$ cat src/rtl/uart_tx.sv
// UART transmitter, 8N1 LSB-first framing with a valid/ready byte handshake.
// Define UART_TX_PARITY_EN to insert an even-parity bit before the stop bit (8E1).
module uart_tx #(
  parameter int CLK_FREQ = 100_000_000,
  parameter int BAUD_0   = 9600,
  parameter int BAUD_1   = 19200,
  parameter int BAUD_2   = 57600,
  parameter int BAUD_3   = 115200
) (
  input  logic       clk,
  input  logic       rst,
  input  logic [1:0] brate_selection,
  input  logic [7:0] byte_data,
  input  logic       tx_valid,
  output logic       tx_ready,
  output logic       tx_output,
  output logic       tx_busy,
  output logic       tx_done
);

  localparam int DIV_0   = CLK_FREQ / BAUD_0;
  localparam int DIV_1   = CLK_FREQ / BAUD_1;
  localparam int DIV_2   = CLK_FREQ / BAUD_2;
  localparam int DIV_3   = CLK_FREQ / BAUD_3;
  localparam int MAX_01  = (DIV_0 > DIV_1) ? DIV_0 : DIV_1;
  localparam int MAX_23  = (DIV_2 > DIV_3) ? DIV_2 : DIV_3;
  localparam int MAX_DIV = (MAX_01 > MAX_23) ? MAX_01 : MAX_23;
  localparam int CNT_W   = (MAX_DIV > 1) ? $clog2(MAX_DIV) : 1;

`ifdef UART_TX_PARITY_EN
  typedef enum logic [2:0] {S_IDLE, S_START, S_DATA, S_PARITY, S_STOP} state_t;
`else
  typedef enum logic [2:0] {S_IDLE, S_START, S_DATA, S_STOP} state_t;
`endif

  state_t             state_q, state_d;
  logic [CNT_W-1:0]   cnt_q, cnt_d;
  logic [CNT_W-1:0]   div_m1_q, div_m1_d;
  logic [CNT_W-1:0]   sel_div_m1;
  logic [2:0]         bit_cnt_q, bit_cnt_d;
  logic [7:0]         shift_q, shift_d;
  logic               tx_output_q, tx_output_d;
  logic               tx_ready_q, tx_ready_d;
  logic               tx_busy_q, tx_busy_d;
  logic               tx_done_q, tx_done_d;
  logic               bit_end;
`ifdef UART_TX_PARITY_EN
  logic               parity_q, parity_d;
`endif

  // The bit period is stored as DIV-1 so the counter compares directly against it.
  always_comb begin
    sel_div_m1 = CNT_W'(DIV_0 - 1);
    case (brate_selection)
      2'b00:   sel_div_m1 = CNT_W'(DIV_0 - 1);
      2'b01:   sel_div_m1 = CNT_W'(DIV_1 - 1);
      2'b10:   sel_div_m1 = CNT_W'(DIV_2 - 1);
      default: sel_div_m1 = CNT_W'(DIV_3 - 1);
    endcase
  end

  always_comb begin
    state_d   = state_q;
    div_m1_d  = div_m1_q;
    bit_cnt_d = bit_cnt_q;
    shift_d   = shift_q;
`ifdef UART_TX_PARITY_EN
    parity_d  = parity_q;
`endif
    bit_end   = (cnt_q == div_m1_q);
    cnt_d     = bit_end ? '0 : cnt_q + CNT_W'(1);

    case (state_q)
      S_IDLE: begin
        cnt_d = '0;
        if (tx_valid && tx_ready_q) begin
          shift_d   = byte_data;
          div_m1_d  = sel_div_m1;
          bit_cnt_d = 3'd0;
`ifdef UART_TX_PARITY_EN
          parity_d  = ^byte_data;
`endif
          state_d   = S_START;
        end
      end
      S_START: begin
        if (bit_end) state_d = S_DATA;
      end
      S_DATA: begin
        if (bit_end) begin
          if (bit_cnt_q == 3'd7) begin
`ifdef UART_TX_PARITY_EN
            state_d = S_PARITY;
`else
            state_d = S_STOP;
`endif
          end else begin
            bit_cnt_d = bit_cnt_q + 3'd1;
            shift_d   = shift_q >> 1;
          end
        end
      end
`ifdef UART_TX_PARITY_EN
      S_PARITY: begin
        if (bit_end) state_d = S_STOP;
      end
`endif
      S_STOP: begin
        if (bit_end) state_d = S_IDLE;
      end
      default: state_d = S_IDLE;
    endcase

    // Outputs are derived from the next state so they can be registered without lag.
    case (state_d)
      S_START:  tx_output_d = 1'b0;
      S_DATA:   tx_output_d = shift_d[0];
`ifdef UART_TX_PARITY_EN
      S_PARITY: tx_output_d = parity_d;
`endif
      default:  tx_output_d = 1'b1;
    endcase
    tx_ready_d = (state_d == S_IDLE);
    tx_busy_d  = (state_d != S_IDLE);
    tx_done_d  = (state_d == S_STOP) && (cnt_d == div_m1_d);
  end

  always_ff @(posedge clk or posedge rst) begin
    if (rst) begin
      state_q     <= S_IDLE;
      cnt_q       <= '0;
      div_m1_q    <= '0;
      bit_cnt_q   <= 3'd0;
      shift_q     <= 8'd0;
`ifdef UART_TX_PARITY_EN
      parity_q    <= 1'b0;
`endif
      tx_output_q <= 1'b1;
      tx_ready_q  <= 1'b1;
      tx_busy_q   <= 1'b0;
      tx_done_q   <= 1'b0;
    end else begin
      state_q     <= state_d;
      cnt_q       <= cnt_d;
      div_m1_q    <= div_m1_d;
      bit_cnt_q   <= bit_cnt_d;
      shift_q     <= shift_d;
`ifdef UART_TX_PARITY_EN
      parity_q    <= parity_d;
`endif
      tx_output_q <= tx_output_d;
      tx_ready_q  <= tx_ready_d;
      tx_busy_q   <= tx_busy_d;
      tx_done_q   <= tx_done_d;
    end
  end

  assign tx_output = tx_output_q;
  assign tx_ready  = tx_ready_q;
  assign tx_busy   = tx_busy_q;
  assign tx_done   = tx_done_q;

endmodule

$ cat config.mk
export PLATFORM = ihp-sg13g2
export DESIGN_NAME = uart_tx
export DESIGN_NICKNAME = d
export VERILOG_FILES = /design/src/rtl/uart_tx.sv
export SDC_FILE = /design/constraint.sdc
export NUM_CORES = 1
export LEC_CHECK = 0
export ABC_AREA = 1
export BUFFER_PORTS_ARGS = -buffer_cell sg13g2_buf_4
export CAP_MARGIN = 20
export CELL_PAD_IN_SITES_DETAIL_PLACEMENT = 1
export CELL_PAD_IN_SITES_GLOBAL_PLACEMENT = 1
export CORE_ASPECT_RATIO = 0.6
export CORE_MARGIN = 20
export CORE_UTILIZATION = 25
export DETAILED_ROUTE_END_ITERATION = 7
export HOLD_SLACK_MARGIN = 0.08
export PLACE_DENSITY_LB_ADDON = 0.08
export SYNTH_ARGS = -nofsm -noshare
export SYNTH_HDL_FRONTEND = slang
export SYNTH_SLANG_ARGS = --single-unit
$ cat constraint.sdc
create_clock -name clk -period 2.9 [get_ports clk]
set_input_delay 0.29 -clock clk [delete_from_list [all_inputs] [get_ports clk]]
set_output_delay 0.29 -clock clk [all_outputs]
set_load 0.03 [all_outputs]
# After elaboration in Yosys (flattened, before gate mapping)
# Index checks and enable logic that the tools add are counted.
# classes
add_sub_neg,2
n_mul,0
div,0
order_cmp,0
eq_ne,14
n_shift,0
mux,20
bitwise_logic,0
n_reduce_logical,8
# ops
operator,count
14-bit 2-to-1 mux,4
14-bit one-hot mux with 3 select lines,1
14-bit equality test,2
3-bit 2-to-1 mux,8
8-bit 2-to-1 mux,3
8-bit one-hot mux with 2 select lines,1
"14-bit by 1-bit adder with 14-bit output, second input constant",1
"3-bit by 2-bit equality test with 1-bit output, second input constant",4
3-bit one-hot mux with 4 select lines,1
"3-bit by 1-bit equality test with 1-bit output, second input constant",2
3-bit zero test,2
"2-bit inequality test, second input constant",3
3-bit one-hot mux with 2 select lines,1
4-bit AND reduction,1
"3-bit by 1-bit adder with 3-bit output, second input constant",1
"3-bit equality test, second input constant",1
3-bit nonzero test,1
"2-bit by 1-bit equality test with 1-bit output, second input constant",1
"2-bit equality test, second input constant",1
1-bit logical AND,2
2-bit zero test,1
1-bit one-hot mux with 2 select lines,1
2-bit nonzero test,1
# totals
ff_bits,46
latch_bits,0
mem_bits_rw,0
rom_bits,0
input_bits,13
output_inout_bits,4
wordCells,54
mem_count,0

# Longest topological paths before layout
# Gate-level depths: netlist (run 1).
# depth
depth_word,6
ltp_mapped,18
ltp_nobuf,18

# Worst setup path before layout (run 1)
# No wires, ideal clock.
# synth_timing
kind,register to register
from,reg cnt_q[1]
to,reg tx_done_q (netlist: tx_done)
setup_time_ns,0.122
t_arrival_ns,1.363
required_time_ns,2.778
setup_slack_ns,1.415
path_stages_with_launch,15
n_path_buf,0
period_less_slack_ns,1.485
cell_sequence,dfrbpq_1 -> nand3_1 -> nor2b_2 -> nand3_1 -> nor3_2 -> nand3_1 -> nor2b_2 -> nand2_2 -> nor2b_2 -> nor2_1 -> nor2_1 -> nand2_1 -> nand2_1 -> nand3_1 -> nor2b_1
# synth_between
elab_chain_cells,5
word_cells_on_any_way,11
cone_classes,1 x add/sub; 3 x eq/ne; 6 x mux; 1 x reduce/logical
# synth_rtl
item,line_no,rtl
from (decl),37,"logic [CNT_W-1:0] cnt_q, cnt_d;"
from (signal assigned),144,cnt_q <= cnt_d;
14-bit by 1-bit adder with 14-bit output or 14-bit equality test (tied branches),"71, 70",
14-bit 2-to-1 mux (tied with other cells),71,cnt_d = bit_end ? '0 : cnt_q + CNT_W'(1);
14-bit 2-to-1 mux or 3-bit one-hot mux with 4 select lines (tied branches),73,case (state_q)
14-bit equality test or 3-bit by 2-bit equality test with 1-bit output (tied branches),125,tx_done_d = (state_d == S_STOP) && (cnt_d == div_m1_d);
1-bit logical AND (*),125,
named net tx_done_d,45,"logic tx_done_q, tx_done_d;"
to (signal assigned),154,tx_done_q <= tx_done_d;
to (decl),45,
# Mark *: on every way through the listed nets, which the timed path passes. The rest lies on a longest branch.
# A chain may end at the register's enable or synchronous reset.

# Final worst setup path (run 1)
# layout_timing
from,reg state_q[0]
to,reg tx_done_q (netlist: tx_done)
# layout_between
word_cells_on_any_way,15
cone_classes,5 x eq/ne; 8 x mux; 2 x reduce/logical
# layout_lines
item,line_no,rtl
from (decl),36,"state_t state_q, state_d;"
from (signal assigned),143,state_q <= state_d;
3-bit zero test,73,
14-bit 2-to-1 mux,73,
named net div_m1_d[5],38,"logic [CNT_W-1:0] div_m1_q, div_m1_d;"
14-bit equality test,125,
1-bit logical AND,125,
named net tx_done_d,45,
# The timed path passes the listed nets, and every way through them passes these cells.

==> summary.txt, run 1 <==
Antenna-violating nets left -> 0
Clock sink count -> 45
Clock Skew -> 0.00313 ns
Area of the die -> 31,400 um^2
Wire per inst -> 28.5 um
Cells after DPL -> 363
DP HPWL -> 8780 um
Synth cell count leaders -> nand2_1 (64), inv_1 (55), nor2_1 (51), dfrbpq_1 (45), nand3_1 (23)
Largest area contributor in the synthesized netlist -> dfrbpq_1
Initial antenna violation count -> 0
Crit-path cells -> nor2_2, nand3_1, buf_1, nor2_2, nand2_2, inv_1, nor2_1, nand2_1, nand3_1, nand2_1, nand2_1, nor2_1, nand3_1, nor3_2, nand3_1, nor2b_1
Worst r2r src -> state_q[0]
Slew HR -> 86.2%
First-pass GRT wire length -> 16,500 um
Worst-path fanout max -> 7
Seq pwr share -> 65.4%
Die X -> 216 um
Period Utilization, post-route -> 75.2%
Clock Latency Late Sink -> 0.18 ns
Crit-path most repeated cell -> nand3_1
H-tree level count -> 3
Pin count of the biggest net entering global routing -> 9
Power, Total -> 0.00122 W
Switching share of power -> 14.8%
Pwr dens -> 237 nW/um^2
# DRC -> 0
Wire length on Metal2 -> 4280 um
Filler Cell Count -> 1,342
Run status -> completed
Worst Hold Class -> reg -> reg
FF-to-FF End -> tx_done
Max-cap violations -> 0
Most common cell in the netlist -> nand2_1
Die Y-Extent -> 146 um
Least-Margin Pin Slew -> 0.347 ns
Final core occ -> 28.9%
Core area -> 17,900 um^2
Routed WL -> 10,700 um
Lkg Pwr -> 780 nW
Clk slew on worst S/H paths -> 0.03 ns
Synthesis-to-layout area growth -> 11.3%
Number of port buffers -> 16
Routability cong. -> 0.470
GRT Util Overall -> 4.83%
Final min period -> 2.18 ns
Area of the multi-input gates -> 2100 um^2
Metal4 wire length -> 77 um
Remaining Overflow, GRT -> 0
Kind of end point of the critical path -> register
Vias -> 2,151
Yosys warning count -> 1
RSZ-0062 raised after global routing -> false
Vias in the first global route -> 2,488
CTS tree -> built
Final setup fails -> 0
Slew Viols, Final -> 0
Min-Delay Endpoint -> bit_cnt_q[1]
Synth Net Count -> 351
Sequential share of the synthesized area -> 47.5%
# Taps -> 0
Metal3 routed WL -> 6320 um
Crit path buf inv count -> 2
Netlist Area Pre-Place -> 4640 um^2
Fin cells -> 375
Top cells by area, synth -> dfrbpq_1 (48%), nand2_1 (10%), nor2_1 (8.0%)
Clock Path Buffers -> 2
#FFs+latches synth -> 45
CTS Root Cell -> buf_8
P_int -> 0.00104 W
Comb power frac -> 1.7%
CTS Buf Count -> 9
Layout net count -> 387
Iter 0 DRT Violations -> 55
PostCTS Resize Cnt -> 0
CTS Hold Bufs -> 0
# rows -> 27
Post-CTS Setup Bufs -> 0
Crit-path slowest cell -> nand3_1
Final hold vios -> 0
R2R depth -> 16
WP data required -> 2.95 ns
Post-Synthesis Cells -> 338
Synth top area share -> 47.5%
Antenna fix cells -> 0
Pre-antenna DRT Iters -> 4
Vias/cell -> 5.74
Clock power share -> 32.9%
Synth Flop Type -> dfrbpq_1
Final setup TNS -> 0 ns
Maximum vdd drop -> 0.00138 V
Arr. time, crit path -> 2.23 ns
Starting Density -> 25.9%
Hold Path Depth -> 2
Crit path launch type -> register
Sw power -> 0.000181 W
Hold_sp -> bit_cnt_q[1]
Share of cells above drive strength 1 -> 11.7%
Worst slack, placed -> 0.710 ns
CP delay by family, top -> simple AND/OR/NAND/NOR gates
Synth unique cells -> 23
I/O pins -> 17
Crit Path Class -> reg -> reg
Pins over their fanout limit -> 0
Mean Syn Cell Area -> 13.7 um^2
R2R setup slack -> 0.72 ns
Register Area -> 2200 um^2
Final WS setup -> 0.720 ns
Crit-path max cell delay -> 0.32 ns
Max Clk Rate -> 459 MHz
per-stage QoR:
stage                     instance area, um^2  hold slack [ns]
after CTS                                5160            0.275
after floorplan                          4640            0.264
after global placement                   4940            0.276
after detailed placement                 4940            0.282
after global routing                     5160            0.295
final                                    5160            0.288
tightest hold or removal path, delay by kind of cell (launching register included):
kind,cells,cell delay [ns]
AOI/OAI and AO/OA,1,0.05
and+or+nand+nor,1,0.03
DFF,1,0.18
metal layers:
| metal | vias to the layer above | share of wire (%) | global-route usage, % |
|---|---|---|---|
| Metal2 | 983 | 40 | 8.57 |
| Metal5 | - | 0 | 0 |
| Metal1 | 1150 | - | - |
| Metal4 | 0 | 0.72 | 0 |
| Metal3 | 18 | 59 | 10.5 |
layout make-up:
class,count,share of cell area (%)
Clock buffer,9,4.11
Sequential cell,45,42.7
Clock inverter,3,0.316
Inverter,56,5.94
Timing Repair Buffer,28,6.18
Multi-Input combinational cell,234,40.8
worst max path at each step:
stage | from | endpoint | slack, ns | cells past startpoint
final | state_q[0] | tx_done | 0.72 | 16
after global routing | state_q[0] | tx_done | 0.49 | 16
after CTS | state_q[0] | tx_done | 0.69 | 16
after detailed placement | state_q[1] | tx_done | 0.71 | 16
after global placement | state_q[1] | tx_done | 0.67 | 16
after floorplan | cnt_q[1] | tx_done | 1.42 | 14
layout by cell type, fill, tap and decap left out:
cell type / n
a21o_1: 1
a21oi_1: 13
a22oi_1: 2
and2_1: 3
buf_1: 12
buf_4: 16
buf_8: 9
dfrbpq_1: 45
inv_1: 58
inv_2: 1
nand2_1: 64
nand2_2: 4
nand2b_1: 4
nand3_1: 23
nand4_1: 1
nor2_1: 51
nor2_2: 5
nor2b_1: 10
nor2b_2: 3
nor3_1: 12
nor3_2: 6
nor4_1: 1
o21ai_1: 11
xnor2_1: 14
xor2_1: 6
power groups by stage:
stage               clock network, W  registers [W]    logic, W
finish                      0.000402       0.000800   0.0000208
global route                0.000435       0.000799   0.0000230
CTS                         0.000415       0.000799   0.0000214
detailed placement                 0       0.000807   0.0000213
global placement                   0       0.000807   0.0000214
floorplan                          0       0.000808  0.00000633
registers in the layout, summed over array words and instances (netlist names):
| signal | flops |
|---|---|
| bit_cnt_q | 3 |
| state_q | 2 |
| shift_q | 8 |
| tx_busy | 1 |
| div_m1_q | 14 |
| tx_output | 1 |
| tx_ready | 1 |
| cnt_q | 14 |
| tx_done | 1 |
cell families (layout without fill, tap and decap cells):
kind of cell           count (synthesis)  after routing  share of synthesized area [%]
AND/OR/NAND/NOR                      187            187                           33.7
flip-flops                            45             45                           47.5
buffers and inverters                 59             96                           7.08
XOR/XNOR                              20             20                           6.26
AO/OA/AOI/OAI                         27             27                           5.44
Power figures use the tool's default switching activity.
==> run 2, diff against run 1 <==
clock period = 2.1 ns   (was 2.9 ns; I/O delays follow)
==> summary.txt, run 2 (synthesis gave the netlist of run 1 again) <==
CTS tree -> built
Core area -> 17,900 um^2
Wire length on Metal2 -> 4150 um
Clk slew on worst S/H paths -> 0.03 ns
Pin count of the biggest net entering global routing -> 9
Die Y-Extent -> 146 um
Crit Path Class -> reg -> reg
Area of the multi-input gates -> 2100 um^2
Final WS setup -> 0.289 ns
WP data required -> 2.15 ns
Commonest non-fill, non-tap cell in the layout -> nand2_1
# DRC -> 0
Pre-antenna DRT Iters -> 4
Metal4 wire length -> 40 um
Slew Viols, Final -> 0
GRT Util Overall -> 4.87%
Metal3 routed WL -> 6500 um
Largest registers -> cnt_q: 14 flops, div_m1_q: 14 flops, shift_q: 8 flops
Antenna-violating nets left -> 0
Iter 0 DRT Violations -> 53
Worst slack, placed -> -0.0384 ns
Most frequent cells in the layout -> nand2_1 (64), inv_1 (57), nor2_1 (51)
Register Area -> 2200 um^2
Filler Cell Count -> 1,338
I/O pins -> 17
Clock Path Buffers -> 2
CTS Root Cell -> buf_8
Routed WL -> 10,700 um
CTS Hold Bufs -> 0
Arr. time, crit path -> 1.87 ns
CTS Buf Count -> 9
Final min period -> 1.81 ns
Die X -> 216 um
DP HPWL -> 8980 um
Pins over their fanout limit -> 0
Least-Margin Pin Slew -> 0.328 ns
Final setup TNS -> 0 ns
Remaining Overflow, GRT -> 0
Period Utilization, post-route -> 86.3%
Clock sink count -> 45
Vias -> 2,167
Synthesis-to-layout area growth -> 13.5%
First-pass GRT wire length -> 16,500 um
Initial antenna violation count -> 0
Clock Latency Late Sink -> 0.18 ns
Antenna fix cells -> 0
Max Clk Rate -> 552 MHz
Worst-path fanout max -> 5
Max-cap violations -> 0
Vias/cell -> 5.60
# Taps -> 0
Clock Skew -> 0.00324 ns
RSZ-0062 raised after global routing -> false
Wire per inst -> 27.6 um
Layout net count -> 399
Maximum vdd drop -> 0.00562 V
Final hold vios -> 0
Final setup fails -> 0
Slew HR -> 86.9%
Worst Hold Class -> in -> reg
Routability cong. -> 0.470
Pwr dens -> 320 nW/um^2
Area of the die -> 31,400 um^2
# rows -> 27
Number of port buffers -> 16
Share of cells above drive strength 1 -> 12.4%
H-tree level count -> 3
Run status -> completed
Kind of end point of the critical path -> register
Crit path launch type -> register
Lkg Pwr -> 775 nW
Starting Density -> 25.9%
Vias in the first global route -> 2,516
## run 2: changes by cell type in the layout (fill, tap and decap cells not counted), sizes merged
cell,previous run,this run
buf,37,49
## run 2: final cells by class
class                      count  share of cell area (%)
clock buffer                   9                    4.03
clock inverter                 3                   0.310
inverter                      56                    5.86
multi-input combinational    234                    40.0
sequential                    45                    41.9
timing repair buffer          40                    7.93
## run 2: worst max-delay path, stage by stage, from the launching register on
cell      delay, ns
dfrbpq_1       0.25
nand3_1        0.14
nor2b_2        0.10
nand3_1        0.15
nor3_2         0.16
nand3_1        0.15
nor2b_2        0.10
nand2_2        0.09
nor2b_2        0.11
nor2_1         0.08
nor2_1         0.07
nand2_1        0.05
nand2_1        0.04
nand3_1        0.10
nor2b_1        0.07
## run 2: worst paths after layout
path | start | endpoint | slack (ns) | depth (start not counted)
setup / recovery | cnt_q[1] | tx_done | 0.29 | 14
hold / removal | byte_data[7] | shift_q[7] | 0.21 | 3
setup reg to reg | cnt_q[1] | tx_done | 0.29 | 14
hold reg to reg | bit_cnt_q[1] | bit_cnt_q[1] | 0.29 | 2
max in group asynchronous | rst | div_m1_q[9] | 1.27 | 4
min in group asynchronous | rst | shift_q[6] | 0.31 | 2
## run 2: repair_timing
item | 4_1_cts | 5_1_grt
setup buffers | 2 | 3
pin swaps | 1 | 2
setup endpoints to repair | 1 | 1
resized for setup | 0 | 1
## run 2: power by group
part	switching, W	internal (W)
Combinational	0.0000161	0.0000132
Sequential	0	0.00110
Clock	0.000229	0.000319
## run 2: routing by layer
layer	global-route usage [%]	part of all wire, %	up-vias
Metal1	-	-	1178
Metal2	8.15	39	980
Metal3	10.9	61	9
Metal4	0	0.37	0
Metal5	0	0	-
## run 2: metrics by stage
step | util, % | hold WS, ns | total power (W) | area [um^2] | std cells
global route | 29.4 | 0.205 | 0.00173 | 5260 | 387
finish | 29.4 | 0.208 | 0.00168 | 5260 | 387
CTS | 29.3 | 0.195 | 0.00170 | 5240 | 384
detailed placement | 27.9 | 0.282 | 0.00114 | 4990 | 370
global placement | 27.9 | 0.284 | 0.00114 | 4990 | 370
floorplan | - | 0.264 | 0.00112 | 4640 | 338
